`config.mk`:
```
export PLATFORM = asap7
export DESIGN_NAME = inout_lab_flat
export DESIGN_NICKNAME = d
export VERILOG_FILES = /design/src/rtl/inout_lab_if.sv /design/src/rtl/inout_lab.sv /design/src/flat_wrapper.sv
export SDC_FILE = /design/constraint.sdc
export NUM_CORES = 1
export LEC_CHECK = 0
export ABC_AREA = 1
export BUFFER_PORTS_ARGS = -buffer_cell BUFx4_ASAP7_75t_R
export CORE_ASPECT_RATIO = 0.9
export CORE_MARGIN = 2.5
export CORE_UTILIZATION = 45
export CORNER = TC
export CTS_CLUSTER_DIAMETER = 40
export DETAILED_ROUTE_END_ITERATION = 10
export PLACE_DENSITY = 0.63
export SYNTH_ARGS = -nofsm -noshare
export SYNTH_HDL_FRONTEND = slang
export SYNTH_SLANG_ARGS = --single-unit
```
`constraint.sdc`:
```
# times in ps, capacitances in fF
create_clock -name CLK100MHZ -period 510 [get_ports CLK100MHZ]
set_clock_uncertainty 20 [all_clocks]
set_input_delay 25.5 -clock CLK100MHZ [delete_from_list [all_inputs] [get_ports CLK100MHZ]]
set_output_delay 25.5 -clock CLK100MHZ [all_outputs]
set_load 2 [all_outputs]
```
`src/rtl/inout_lab_if.sv`:
```
// Board-pin bundle for the PS/2 + 7-segment lab: keyboard lines in, display and LEDs out.
interface inout_lab_if;
  logic        PS2_CLK;
  logic        PS2_DATA;
  logic [6:0]  SEG;
  logic [7:0]  AN;
  logic        DP;
  logic [15:0] LED;

  modport master (output PS2_CLK, output PS2_DATA, input SEG, input AN, input DP, input LED);
  modport slave  (input PS2_CLK, input PS2_DATA, output SEG, output AN, output DP, output LED);
endinterface

```
`src/rtl/inout_lab.sv`:
```
// PS/2 keyboard lab top: frame receiver, make/break decoder, scan-code to ASCII lookup,
// BCD press counter and an 8-digit multiplexed 7-segment scanner.
module inout_lab #(
  parameter int DIGIT_CYCLES   = 100000,
  parameter int TIMEOUT_CYCLES = 200000
) (
  input  logic        CLK100MHZ,
  input  logic        BTNC,
  inout_lab_if.slave  io
);

  localparam int DIV_W = $clog2(DIGIT_CYCLES + 1);
  localparam int TO_W  = $clog2(TIMEOUT_CYCLES + 1);
  localparam logic [DIV_W-1:0] DIV_MAX = DIV_W'(DIGIT_CYCLES - 1);
  localparam logic [TO_W-1:0]  TO_MAX  = TO_W'(TIMEOUT_CYCLES - 1);

  // Odd parity holds when data plus parity bit carry an odd number of ones.
  function automatic logic odd_parity(input logic [8:0] v);
    return ^v;
  endfunction

  function automatic logic [7:0] scan_to_ascii(input logic [7:0] code);
    logic [7:0] a;
    case (code)
      8'h1C: a = 8'h61;  8'h32: a = 8'h62;  8'h21: a = 8'h63;  8'h23: a = 8'h64;
      8'h24: a = 8'h65;  8'h2B: a = 8'h66;  8'h34: a = 8'h67;  8'h33: a = 8'h68;
      8'h43: a = 8'h69;  8'h3B: a = 8'h6A;  8'h42: a = 8'h6B;  8'h4B: a = 8'h6C;
      8'h3A: a = 8'h6D;  8'h31: a = 8'h6E;  8'h44: a = 8'h6F;  8'h4D: a = 8'h70;
      8'h15: a = 8'h71;  8'h2D: a = 8'h72;  8'h1B: a = 8'h73;  8'h2C: a = 8'h74;
      8'h3C: a = 8'h75;  8'h2A: a = 8'h76;  8'h1D: a = 8'h77;  8'h22: a = 8'h78;
      8'h35: a = 8'h79;  8'h1A: a = 8'h7A;
      8'h45: a = 8'h30;  8'h16: a = 8'h31;  8'h1E: a = 8'h32;  8'h26: a = 8'h33;
      8'h25: a = 8'h34;  8'h2E: a = 8'h35;  8'h36: a = 8'h36;  8'h3D: a = 8'h37;
      8'h3E: a = 8'h38;  8'h46: a = 8'h39;
      default: a = 8'h00;
    endcase
    return a;
  endfunction

  function automatic logic [6:0] hex_font(input logic [3:0] n);
    logic [6:0] s;
    case (n)
      4'h0: s = 7'h40;  4'h1: s = 7'h79;  4'h2: s = 7'h24;  4'h3: s = 7'h30;
      4'h4: s = 7'h19;  4'h5: s = 7'h12;  4'h6: s = 7'h02;  4'h7: s = 7'h78;
      4'h8: s = 7'h00;  4'h9: s = 7'h10;  4'hA: s = 7'h08;  4'hB: s = 7'h03;
      4'hC: s = 7'h46;  4'hD: s = 7'h21;  4'hE: s = 7'h06;  4'hF: s = 7'h0E;
      default: s = 7'h7F;
    endcase
    return s;
  endfunction

  logic             r_ps2c_s1, r_ps2c_s2, r_ps2c_s3;
  logic             r_ps2d_s1, r_ps2d_s2;
  logic [9:0]       r_frame;
  logic [3:0]       r_bit_cnt;
  logic [TO_W-1:0]  r_idle_cnt;
  logic             r_rx_valid;
  logic [7:0]       r_rx_byte;
  logic             r_err;
  logic [7:0]       r_led_byte;
  logic [7:0]       r_code;
  logic             r_held, r_brk, r_ovf;
  logic [3:0]       r_cnt_lo, r_cnt_hi;
  logic [DIV_W-1:0] r_div;
  logic [2:0]       r_digit;
  logic [6:0]       r_seg;
  logic [7:0]       r_an;
  logic [15:0]      r_led;

  logic             w_ps2_fall;
  logic [7:0]       w_ascii;
  logic [3:0]       w_nib;
  logic             w_blank;
  logic [6:0]       w_seg;

  assign w_ps2_fall = r_ps2c_s3 & ~r_ps2c_s2;
  assign w_ascii    = scan_to_ascii(r_code);

  // Two-stage synchronisers plus a third clock stage for edge detection.
  always_ff @(posedge CLK100MHZ or posedge BTNC) begin
    if (BTNC) begin
      r_ps2c_s1 <= 1'b0;
      r_ps2c_s2 <= 1'b0;
      r_ps2c_s3 <= 1'b0;
      r_ps2d_s1 <= 1'b0;
      r_ps2d_s2 <= 1'b0;
    end else begin
      r_ps2c_s1 <= io.PS2_CLK;
      r_ps2c_s2 <= r_ps2c_s1;
      r_ps2c_s3 <= r_ps2c_s2;
      r_ps2d_s1 <= io.PS2_DATA;
      r_ps2d_s2 <= r_ps2d_s1;
    end
  end

  // Frame receiver: shifts bits in LSB-first and judges the frame on the stop bit.
  always_ff @(posedge CLK100MHZ or posedge BTNC) begin
    if (BTNC) begin
      r_frame    <= 10'd0;
      r_bit_cnt  <= 4'd0;
      r_idle_cnt <= '0;
      r_rx_valid <= 1'b0;
      r_rx_byte  <= 8'd0;
      r_err      <= 1'b0;
    end else begin
      r_rx_valid <= 1'b0;
      if (w_ps2_fall) begin
        r_idle_cnt <= '0;
        if (r_bit_cnt == 4'd10) begin
          r_bit_cnt <= 4'd0;
          // r_frame[0] = start, [8:1] = data, [9] = parity; stop bit is on the line now
          if (!r_frame[0] && odd_parity(r_frame[9:1]) && r_ps2d_s2) begin
            r_rx_byte  <= r_frame[8:1];
            r_rx_valid <= 1'b1;
          end else begin
            r_err <= 1'b1;
          end
        end else begin
          r_frame   <= {r_ps2d_s2, r_frame[9:1]};
          r_bit_cnt <= r_bit_cnt + 4'd1;
        end
      end else if ((r_bit_cnt != 4'd0) && r_ps2c_s2) begin
        if (r_idle_cnt == TO_MAX) begin
          r_bit_cnt  <= 4'd0;
          r_idle_cnt <= '0;
        end else begin
          r_idle_cnt <= r_idle_cnt + TO_W'(1);
        end
      end else begin
        r_idle_cnt <= '0;
      end
    end
  end

  // Key-state decoder: prefix/break handling, typematic filter and BCD press count.
  always_ff @(posedge CLK100MHZ or posedge BTNC) begin
    if (BTNC) begin
      r_led_byte <= 8'd0;
      r_code     <= 8'd0;
      r_held     <= 1'b0;
      r_brk      <= 1'b0;
      r_ovf      <= 1'b0;
      r_cnt_lo   <= 4'd0;
      r_cnt_hi   <= 4'd0;
    end else if (r_rx_valid) begin
      r_led_byte <= r_rx_byte;
      if (r_rx_byte == 8'hE0) begin
        r_brk <= r_brk;
      end else if (r_rx_byte == 8'hF0) begin
        r_brk <= 1'b1;
      end else if (r_brk) begin
        r_brk <= 1'b0;
        if (r_held && (r_rx_byte == r_code)) begin
          r_held <= 1'b0;
        end
      end else if (!(r_held && (r_rx_byte == r_code))) begin
        r_code <= r_rx_byte;
        r_held <= 1'b1;
        if (r_cnt_lo == 4'd9) begin
          r_cnt_lo <= 4'd0;
          if (r_cnt_hi == 4'd9) begin
            r_cnt_hi <= 4'd0;
            r_ovf    <= 1'b1;
          end else begin
            r_cnt_hi <= r_cnt_hi + 4'd1;
          end
        end else begin
          r_cnt_lo <= r_cnt_lo + 4'd1;
        end
      end
    end
  end

  // Digit scan timer.
  always_ff @(posedge CLK100MHZ or posedge BTNC) begin
    if (BTNC) begin
      r_div   <= '0;
      r_digit <= 3'd0;
    end else if (r_div == DIV_MAX) begin
      r_div   <= '0;
      r_digit <= r_digit + 3'd1;
    end else begin
      r_div <= r_div + DIV_W'(1);
    end
  end

  // Pick the nibble for the active digit; key and ASCII digits go blank with no key held.
  always_comb begin
    w_nib   = 4'h0;
    w_blank = 1'b1;
    case (r_digit)
      3'd0:    begin w_nib = r_code[3:0];  w_blank = ~r_held; end
      3'd1:    begin w_nib = r_code[7:4];  w_blank = ~r_held; end
      3'd2:    begin w_nib = w_ascii[3:0]; w_blank = ~r_held; end
      3'd3:    begin w_nib = w_ascii[7:4]; w_blank = ~r_held; end
      3'd4:    begin w_nib = r_cnt_lo;     w_blank = 1'b0;    end
      3'd5:    begin w_nib = r_cnt_hi;     w_blank = 1'b0;    end
      default: begin w_nib = 4'h0;         w_blank = 1'b1;    end
    endcase
    if (w_blank) begin
      w_seg = 7'h7F;
    end else begin
      w_seg = hex_font(w_nib);
    end
  end

  // Registered pin drivers.
  always_ff @(posedge CLK100MHZ or posedge BTNC) begin
    if (BTNC) begin
      r_seg <= 7'h7F;
      r_an  <= 8'hFF;
      r_led <= 16'h0000;
    end else begin
      r_seg <= w_seg;
      r_an  <= ~(8'd1 << r_digit);
      r_led <= {r_ovf, r_err, r_held, 5'd0, r_led_byte};
    end
  end

  assign io.SEG = r_seg;
  assign io.AN  = r_an;
  assign io.DP  = 1'b1;
  assign io.LED = r_led;

endmodule

```
`src/flat_wrapper.sv`:
```
// flat-port wrapper written by rule: the top's interface ports become plain ports
module inout_lab_flat 
#(
  parameter int DIGIT_CYCLES   = 100000,
  parameter int TIMEOUT_CYCLES = 200000
)
  (CLK100MHZ, BTNC, io_PS2_CLK, io_PS2_DATA, io_SEG, io_AN, io_DP, io_LED);
  inout_lab_if io_i ();
  input  logic CLK100MHZ;
  input  logic BTNC;
  input wire logic [$bits(io_i.PS2_CLK)-1:0] io_PS2_CLK;
  input wire logic [$bits(io_i.PS2_DATA)-1:0] io_PS2_DATA;
  output wire logic [$bits(io_i.SEG)-1:0] io_SEG;
  output wire logic [$bits(io_i.AN)-1:0] io_AN;
  output wire logic [$bits(io_i.DP)-1:0] io_DP;
  output wire logic [$bits(io_i.LED)-1:0] io_LED;
  assign io_i.PS2_CLK = io_PS2_CLK;
  assign io_i.PS2_DATA = io_PS2_DATA;
  assign io_SEG = io_i.SEG;
  assign io_AN = io_i.AN;
  assign io_DP = io_i.DP;
  assign io_LED = io_i.LED;
  inout_lab #(.DIGIT_CYCLES(DIGIT_CYCLES), .TIMEOUT_CYCLES(TIMEOUT_CYCLES)) u_core (.CLK100MHZ(CLK100MHZ), .BTNC(BTNC), .io(io_i));
endmodule
```
==> metrics.md, run 1 <==
| Metric | Value |
|---|---|
| Max Slew Vio Count | 0 |
| Clock Power Share | 47.9% |
| Critical Setup Path Class | reg2reg |
| VDD IR max | between 2 and 2.5 mV |
| Initial Utilization | 46.7% |
| Post-placement cell area | 110 µm² |
| CP max FO | 10 |
| ANT nets after route | 0 |
| Placement row count | 51 |
| CP startpoint kind | flip-flop |
| Worst hold path class | in2async |
| Psw | 0.200 mW |
| Placed Cells | 947 |
| Seq pwr share | 34.6% |
| Clock Tree Buf Depth | 2 |
| Synth top cells by count | DFFASRHQNx1, INVx1, NOR2x1, AO21x1, NAND2x1 |
| Top FF cell, synth | DFFASRHQNx1 |
| Clk slew on worst S/H paths | 15 ps |
| Port Buffer Count | 29 |
| Sink Count | 120 |
| Post-Syn Area | 101 µm² |
| Final non-filler cell area | between 100 and 150 µm² |
| M4 WL | 88 µm |
| Vias/cell | 6.37 |
| Final Wtd Congestion | between 0.5 and 0.6 |
| Setup crit end kind | flip-flop |
| Top cell type's share of synthesized area | 45.0% |
| Ranking of synthesized cells by area | DFFASRHQNx1, NOR2x1, XOR2x2 |
| Fill count | 1097 |
| Top Family by Delay on Critical Path | simple AND/OR/NAND/NOR gates |
| Area of the multi-input gates | roughly 46 µm² |
| Most numerous cell in the Yosys netlist | DFFASRHQNx1 |
| CP arrival | 479 ps |
| Die width | 20.8 µm |
| Overflow after GRT | 0 |
| Outcome | finished, final reports clean |
| Global-route wire length before repair | 2.89 mm |
| Avg WL per Cell | 1.73 µm |
| Register bit count reported by yosys | 120 |
| Place WS | roughly 76 ps |
| Die H | 19.2 µm |
| Post-layout util | 53.9% |
| Top layer reached by signal wires | M5 |
| Worst-Margin Slew | roughly 190 ps |
| CTS tree | done |
| Delay of the slowest critical-path stage | 110 ps |
| M2 WL | 712 µm |
| H-tree Lvls | 4 |
| Layout cell share with drive strength beyond 1 | 20.9% |
| YS warnings | 1 |
| Leakage | 92.5 nW |
| Die area | approximately 400 µm² |
| Final HPWL DP | 1.27 mm |
| Count of final hold-check violations | 0 |
| Crit path buffers/inverters | 1 |
| Distinct cells, synth | 42 |
| Clock Latency Late Sink | 83 ps |
| Register area | 45.5 µm² |
| Core box area | 216 µm² |
| Cts repair resizes | 0 |
| CP max-delay cell | DFFASRHQNx1 |
| Vias in the first global route | approximately 6000 |
| Internal Pwr Total | 0.468 mW |
| Final #Nets | 881 |
| Iter 0 DRT Violations | 138 |
| # DRC | 0 |
| Largest area contributor in the netlist | DFFASRHQNx1 |
| CP cell instances | BUFx3, XOR2x2, AND2x2, NAND2x2, OAI21x1, NAND2x1, AO21x2, NAND2x2, NAND2x2, AND2x4, AND2x4, OAI21x1 |
| Pwr dens | 5720 nW/µm² |
| Setup WS post-layout | 77.5 ps |
| Seq/Total Area, Yosys | around 45% |
| GRT Util Overall | 5.44% |
| Setup TNS | 0 ps |
| Diode count | 0 |
| Power Total | roughly 0.67 mW |
| Max-Cap Viols | 0 |
| Slew margin rel. | between 40% and 50% |
| Sw Share | 29.9% |
| Final WL | 1.72 mm |
| Ports | 36 |
| CTS root buf | BUFx4 |
| Most frequent CP cell | NAND2x2 |
| Min Tclk post-route | 433 ps |
| M3 WL post-DR | 890 µm |
| Via count | 6318 |
| Post-Synthesis Cells | 708 |
| Maximum clock rate | 2310 MHz |
| Asr flop ratio synth | 100% |
| Area delta synth->final | 15.5% |
| Gate power share | between 10% and 20% |
| Syn Area/Cell | about 0.14 µm² |
| Total CTS buffers | 17 |
| Final period util | a little over four fifths |
| Worst path required time | 557 ps |
| Layout Cells excl Fill | 992 |
| Pre-Repair DR Iteration Count | 2 |
| RSZ-0062 raised after global routing | false |
| Final Setup Violations | 0 |
| Largest net degree at the start of global routing | 53 |
| Worst Hold Margin | 1.69 ps |
[placed cells by master (no fill, tap or decap), types with 4 or more instances in the layout]
| cell | count |
|---|---|
| OR3x1 | 16 |
| INVx4 | 7 |
| AOI22x1 | 4 |
| NOR2x1 | 64 |
| XOR2x2 | 34 |
| INVx1 | 116 |
| BUFx3 | 9 |
| DFFASRHQNx1 | 120 |
| AND2x2 | 13 |
| NOR2x2 | 7 |
| NAND2x1 | 55 |
| TIELOx1 | 5 |
| OR4x1 | 6 |
| NOR3x1 | 9 |
| OA21x2 | 11 |
| AO21x1 | 57 |
| INVx2 | 8 |
| AOI21x1 | 31 |
| AND3x1 | 29 |
| NAND2x2 | 9 |
| OAI21x1 | 46 |
| BUFx4 | 30 |
| NAND3x1 | 10 |
| AND4x1 | 6 |
| BUFx10 | 21 |
| TIEHIx1 | 121 |
| BUFx2 | 14 |
[power by group through the flow]
stage / Clock [mW] / Combinational (mW) / Sequential, mW
finish: 0.320 / 0.117 / 0.231
global route: 0.334 / 0.123 / 0.232
CTS: 0.325 / 0.118 / 0.231
detailed placement: 0 / 0.116 / 0.235
global placement: 0 / 0.114 / 0.234
floorplan: 0 / 0.101 / 0.232
[path summary, 6_finish.rpt]
kind	start	endpoint	slack, ps	cells after the start
worst min register to register	u_core.r_ps2d_s1	u_core.r_ps2d_s2	25	1
worst max register to register	u_core.r_code[2]	u_core.io.SEG[3]	77	12
worst max-delay path	u_core.r_code[2]	u_core.io.SEG[3]	77	12
worst min-delay path	BTNC	u_core.r_idle_cnt[8]	2	4
max in group asynchronous	BTNC	u_core.r_led_byte[2]	338	5
min in group CLK100MHZ	io_PS2_CLK	u_core.r_ps2c_s1	15	6
[final cells by class]
class | count | share of cell area (%)
Clock buffer | 25 | 4.12
Inverter | 129 | 5.12
Timing Repair Buffer | 53 | 4.27
Sequential cell | 120 | 39.0
Tap cell | 102 | 2.55
Clock inverter | 7 | 0.537
Multi-Input combinational cell | 430 | 39.7
Tie cell | 126 | 4.72
[cell families after synthesis]
group	share of synthesized area [%]
xor+xnor	5.89
compound gates	16.9
other cells	0.0866
buf+inv	9.06
flops	45.0
simple gates	23.0
[repair_timing]
action | 4_1_cts | 5_1_grt
setup buffers | 0 | 0
endpoints found under the hold margin | 36 | 0
hold buffers | 13 | 0
[flip-flops by register name, indices dropped and copies added, names as in the netlist, 3 cells and up]
| register | flops |
|---|---|
| u_core.r_idle_cnt | 18 |
| u_core.r_div | 17 |
| u_core.io.LED | 11 |
| u_core.r_frame | 10 |
| u_core.io.AN | 8 |
| u_core.r_code | 8 |
| u_core.r_led_byte | 8 |
| u_core.r_rx_byte | 8 |
| u_core.io.SEG | 7 |
| u_core.r_bit_cnt | 4 |
| u_core.r_cnt_hi | 4 |
| u_core.r_cnt_lo | 4 |
| u_core.r_digit | 3 |
[per-layer routing]
metal,track usage [%],vias up
M7,0,-
M6,0,0
M5,1.22,0
M4,1.50,38
M3,11.2,180
M2,12.4,3641
M1,-,2459
[worst min-delay path, stage by stage]
cell and delay, ps:
BUFx2 15, BUFx4 24, BUFx2 20, INVx3 59
Power figures use the tool's default switching activity.
==> run 2: changes to the inputs <==
--- a/config.mk
+++ b/config.mk
@@ -13,7 +13,7 @@
 export CORNER = TC
 export CTS_CLUSTER_DIAMETER = 40
 export DETAILED_ROUTE_END_ITERATION = 10
-export PLACE_DENSITY = 0.63
+export PLACE_DENSITY = 0.61
 export SYNTH_ARGS = -nofsm -noshare
 export SYNTH_HDL_FRONTEND = slang
 export SYNTH_SLANG_ARGS = --single-unit
==> constraint.sdc (replaced) <==
# times in ps, capacitances in fF
create_clock -name CLK100MHZ -period 440 [get_ports CLK100MHZ]
set_clock_uncertainty 20 [all_clocks]
set_input_delay 22 -clock CLK100MHZ [delete_from_list [all_inputs] [get_ports CLK100MHZ]]
set_output_delay 22 -clock CLK100MHZ [all_outputs]
set_load 2 [all_outputs]
==> run 2 against run 1 <==
Against the previous run: first-iteration DRC count is 51% higher; critical path depth did not move; hold slack gained 6.0 ps; via count down 0.71%; die area is the same; utilization about the same; global-route usage decreased by 0.27 points.
==> metrics.md, run 2 (synthesis gave the netlist of run 1 again) <==
| Metric | Value |
|---|---|
| CTS root buf | BUFx4 |
| Maximum clock rate | 2550 MHz (+10%) |
| Sink Count | 120 (unchanged) |
| Clock Latency Late Sink | 83 ps (about the same) |
| Post-placement cell area | 111 µm² (+0.16%) |
| CP arrival | 436 ps (-43 ps) |
| Clk slew on worst S/H paths | 14 ps (about the same) |
| CTS tree | done |
| Die width | 20.8 µm (unchanged) |
| Gr busiest metal | M2 |
| Clock Tree Buf Depth | 2 (unchanged) |
| Outcome | finished, final reports clean |
| Largest net degree at the start of global routing | 67 (+26%) |
| Final non-filler cell area | 117 µm² (about the same) |
| Count of final hold-check violations | 0 (unchanged) |
| Avg WL per Cell | 1.66 µm (-4.1%) |
| M2 Resource Use GR | 11.8% (-0.63 points) |
| Placement row count | 51 (unchanged) |
| Overflow after GRT | 0 (unchanged) |
| CP max FO | 6 (-4) |
| Core box area | 216 µm² (unchanged) |
| Most common cell after layout, fill and taps aside | TIEHIx1 |
| Pwr dens | 6500 nW/µm² (+14%) |
| Max-Cap Viols | 0 (unchanged) |
| Reg2Reg Capture Point | u_core.io.SEG[1] |
| Slew margin rel. | 60.5% (+20 points) |
| Global-route wire length before repair | 2.77 mm (-4.0%) |
| Worst-Margin Slew | 126 ps (-63.3 ps) |
| Iter 0 DRT Violations | 208 (+51%) |
| Via count | 6273 (-0.71%) |
| Pre-Repair DR Iteration Count | 3 (+1) |
| Power Total | 0.759 mW (+14%) |
| ANT nets after route | 0 (unchanged) |
| Post-layout util | 54.0% (about the same) |
| RSZ-0062 raised after global routing | false |
| Layout cell share with drive strength beyond 1 | 21.0% (+0.089 points) |
| VDD IR max | 3.31 mV (+43%) |
| Setup TNS | 0 ps (unchanged) |
| Most frequent cells in the layout | TIEHIx1, DFFASRHQNx1, INVx1 |
| Worst R2R Start | u_core.r_digit[0] |
| Vias/cell | 6.32 (-0.81%) |
| Die area | 400 µm² (unchanged) |
| Biggest register | u_core.r_idle_cnt |
| Setup crit end kind | flip-flop |
| Final WL | 1.65 mm (-4.0%) |
| CP startpoint kind | flip-flop |
| Ports | 36 (unchanged) |
| Diode count | 0 (unchanged) |
| Worst Hold Margin | 7.66 ps (+5.97 ps) |
| Min Tclk post-route | 392 ps (-40.5 ps) |
| Leakage | 93.0 nW (+0.49%) |
| Final HPWL DP | 1.24 mm (-2.2%) |
| M3 Usage GRT | 10.5% (-0.77 points) |
| GRT Util Overall | 5.17% (-0.27 points) |
| Total CTS buffers | 17 (unchanged) |
| Final period util | 89.1% (+4.3 points) |
| Final #Nets | 882 (+0.11%) |
| Max Slew Vio Count | 0 (unchanged) |
| Initial Utilization | 46.7% (unchanged) |
| Port Buffer Count | 29 (unchanged) |
| Worst path required time | 484 ps (-73 ps) |
| Die H | 19.2 µm (unchanged) |
| Final Setup Violations | 0 (unchanged) |
| # DRC | 0 (unchanged) |
| Cts repair resizes | 0 (unchanged) |
| Worst hold path class | in2async |
| Number of flip-flops in the largest register | 18 (unchanged) |
| FF-to-FF path depth | 12 (unchanged) |
| Area delta synth->final | 15.6% (about the same) |
| Final Wtd Congestion | 0.560 (-4.2%) |
| Vias in the first global route | 5790 (-3.0%) |
| M4 Usage GRT | 1.76% (+0.26 points) |
| H-tree Lvls | 4 (unchanged) |
| Setup slack, reg-to-reg | 48 ps (-30 ps) |
| Critical Setup Path Class | reg2reg |
==> run 2: final cells by class <==
class,instances,area (µm²)
fillers,1112,99.6
multi-input cells,430,46.3
flip-flops and latches,120,45.5
inverters,129,5.98
tie cells,126,5.51
repair buffers,54,5.23
clock buffers,24,4.55
well taps,102,2.97
clock inverters,8,0.714
==> run 2: layer usage <==
metal | vias to the layer above | wire length [µm]
M1 | 2462 | -
M6 | 0 | 0
M4 | 44 | 108
M3 | 222 | 843
M5 | 0 | 26
M7 | - | 0
M2 | 3545 | 672
==> run 2: per-stage QoR <==
step / cells / setup slack (ps)
CTS: 993 / 46.2
detailed placement: 947 / 44.7
finish: 993 / 47.9
global route: 993 / 27.9
floorplan: 832 / 71.1
global placement: 947 / 51.5
==> run 2: how the worst max path moves through the flow <==
stage	slack (ps)	startpoint	end	cells after the start
finish	48	u_core.r_digit[0]	u_core.io.SEG[1]	12
global route	28	u_core.r_digit[0]	u_core.io.SEG[1]	12
CTS	46	u_core.r_digit[0]	u_core.io.SEG[0]	10
detailed placement	45	u_core.r_digit[0]	u_core.io.SEG[0]	10
global placement	51	u_core.r_digit[0]	u_core.io.SEG[0]	10
floorplan	71	u_core.r_digit[0]	u_core.io.SEG[0]	10
==> run 2: repair_timing <==
item / CTS / global route
endpoints found under the hold margin: 43 / 0
hold buffers: 14 / 0
setup buffers: 0 / 0
==> run 2: power breakdown <==
| group | switching [mW] | leakage, nW | internal, mW |
|---|---|---|---|
| logic | 0.0655 | 66.9 | 0.0692 |
| registers | 0.0251 | 18.6 | 0.243 |
| clock network | 0.139 | 7.51 | 0.218 |
| total | 0.229 | 93.0 | 0.530 |
==> run 2: worst max-delay path: stages, from the launching register on <==
cell,delay [ps]
DFFASRHQNx1,84
NOR2x1,43
NAND3x2,37
INVx2,22
NAND2x1,19
OAI21x1,12
NAND2x1,11
AO21x2,30
NAND2x2,18
NAND2x2,23
AND2x4,26
AOI21x1,10
NAND2x1,12
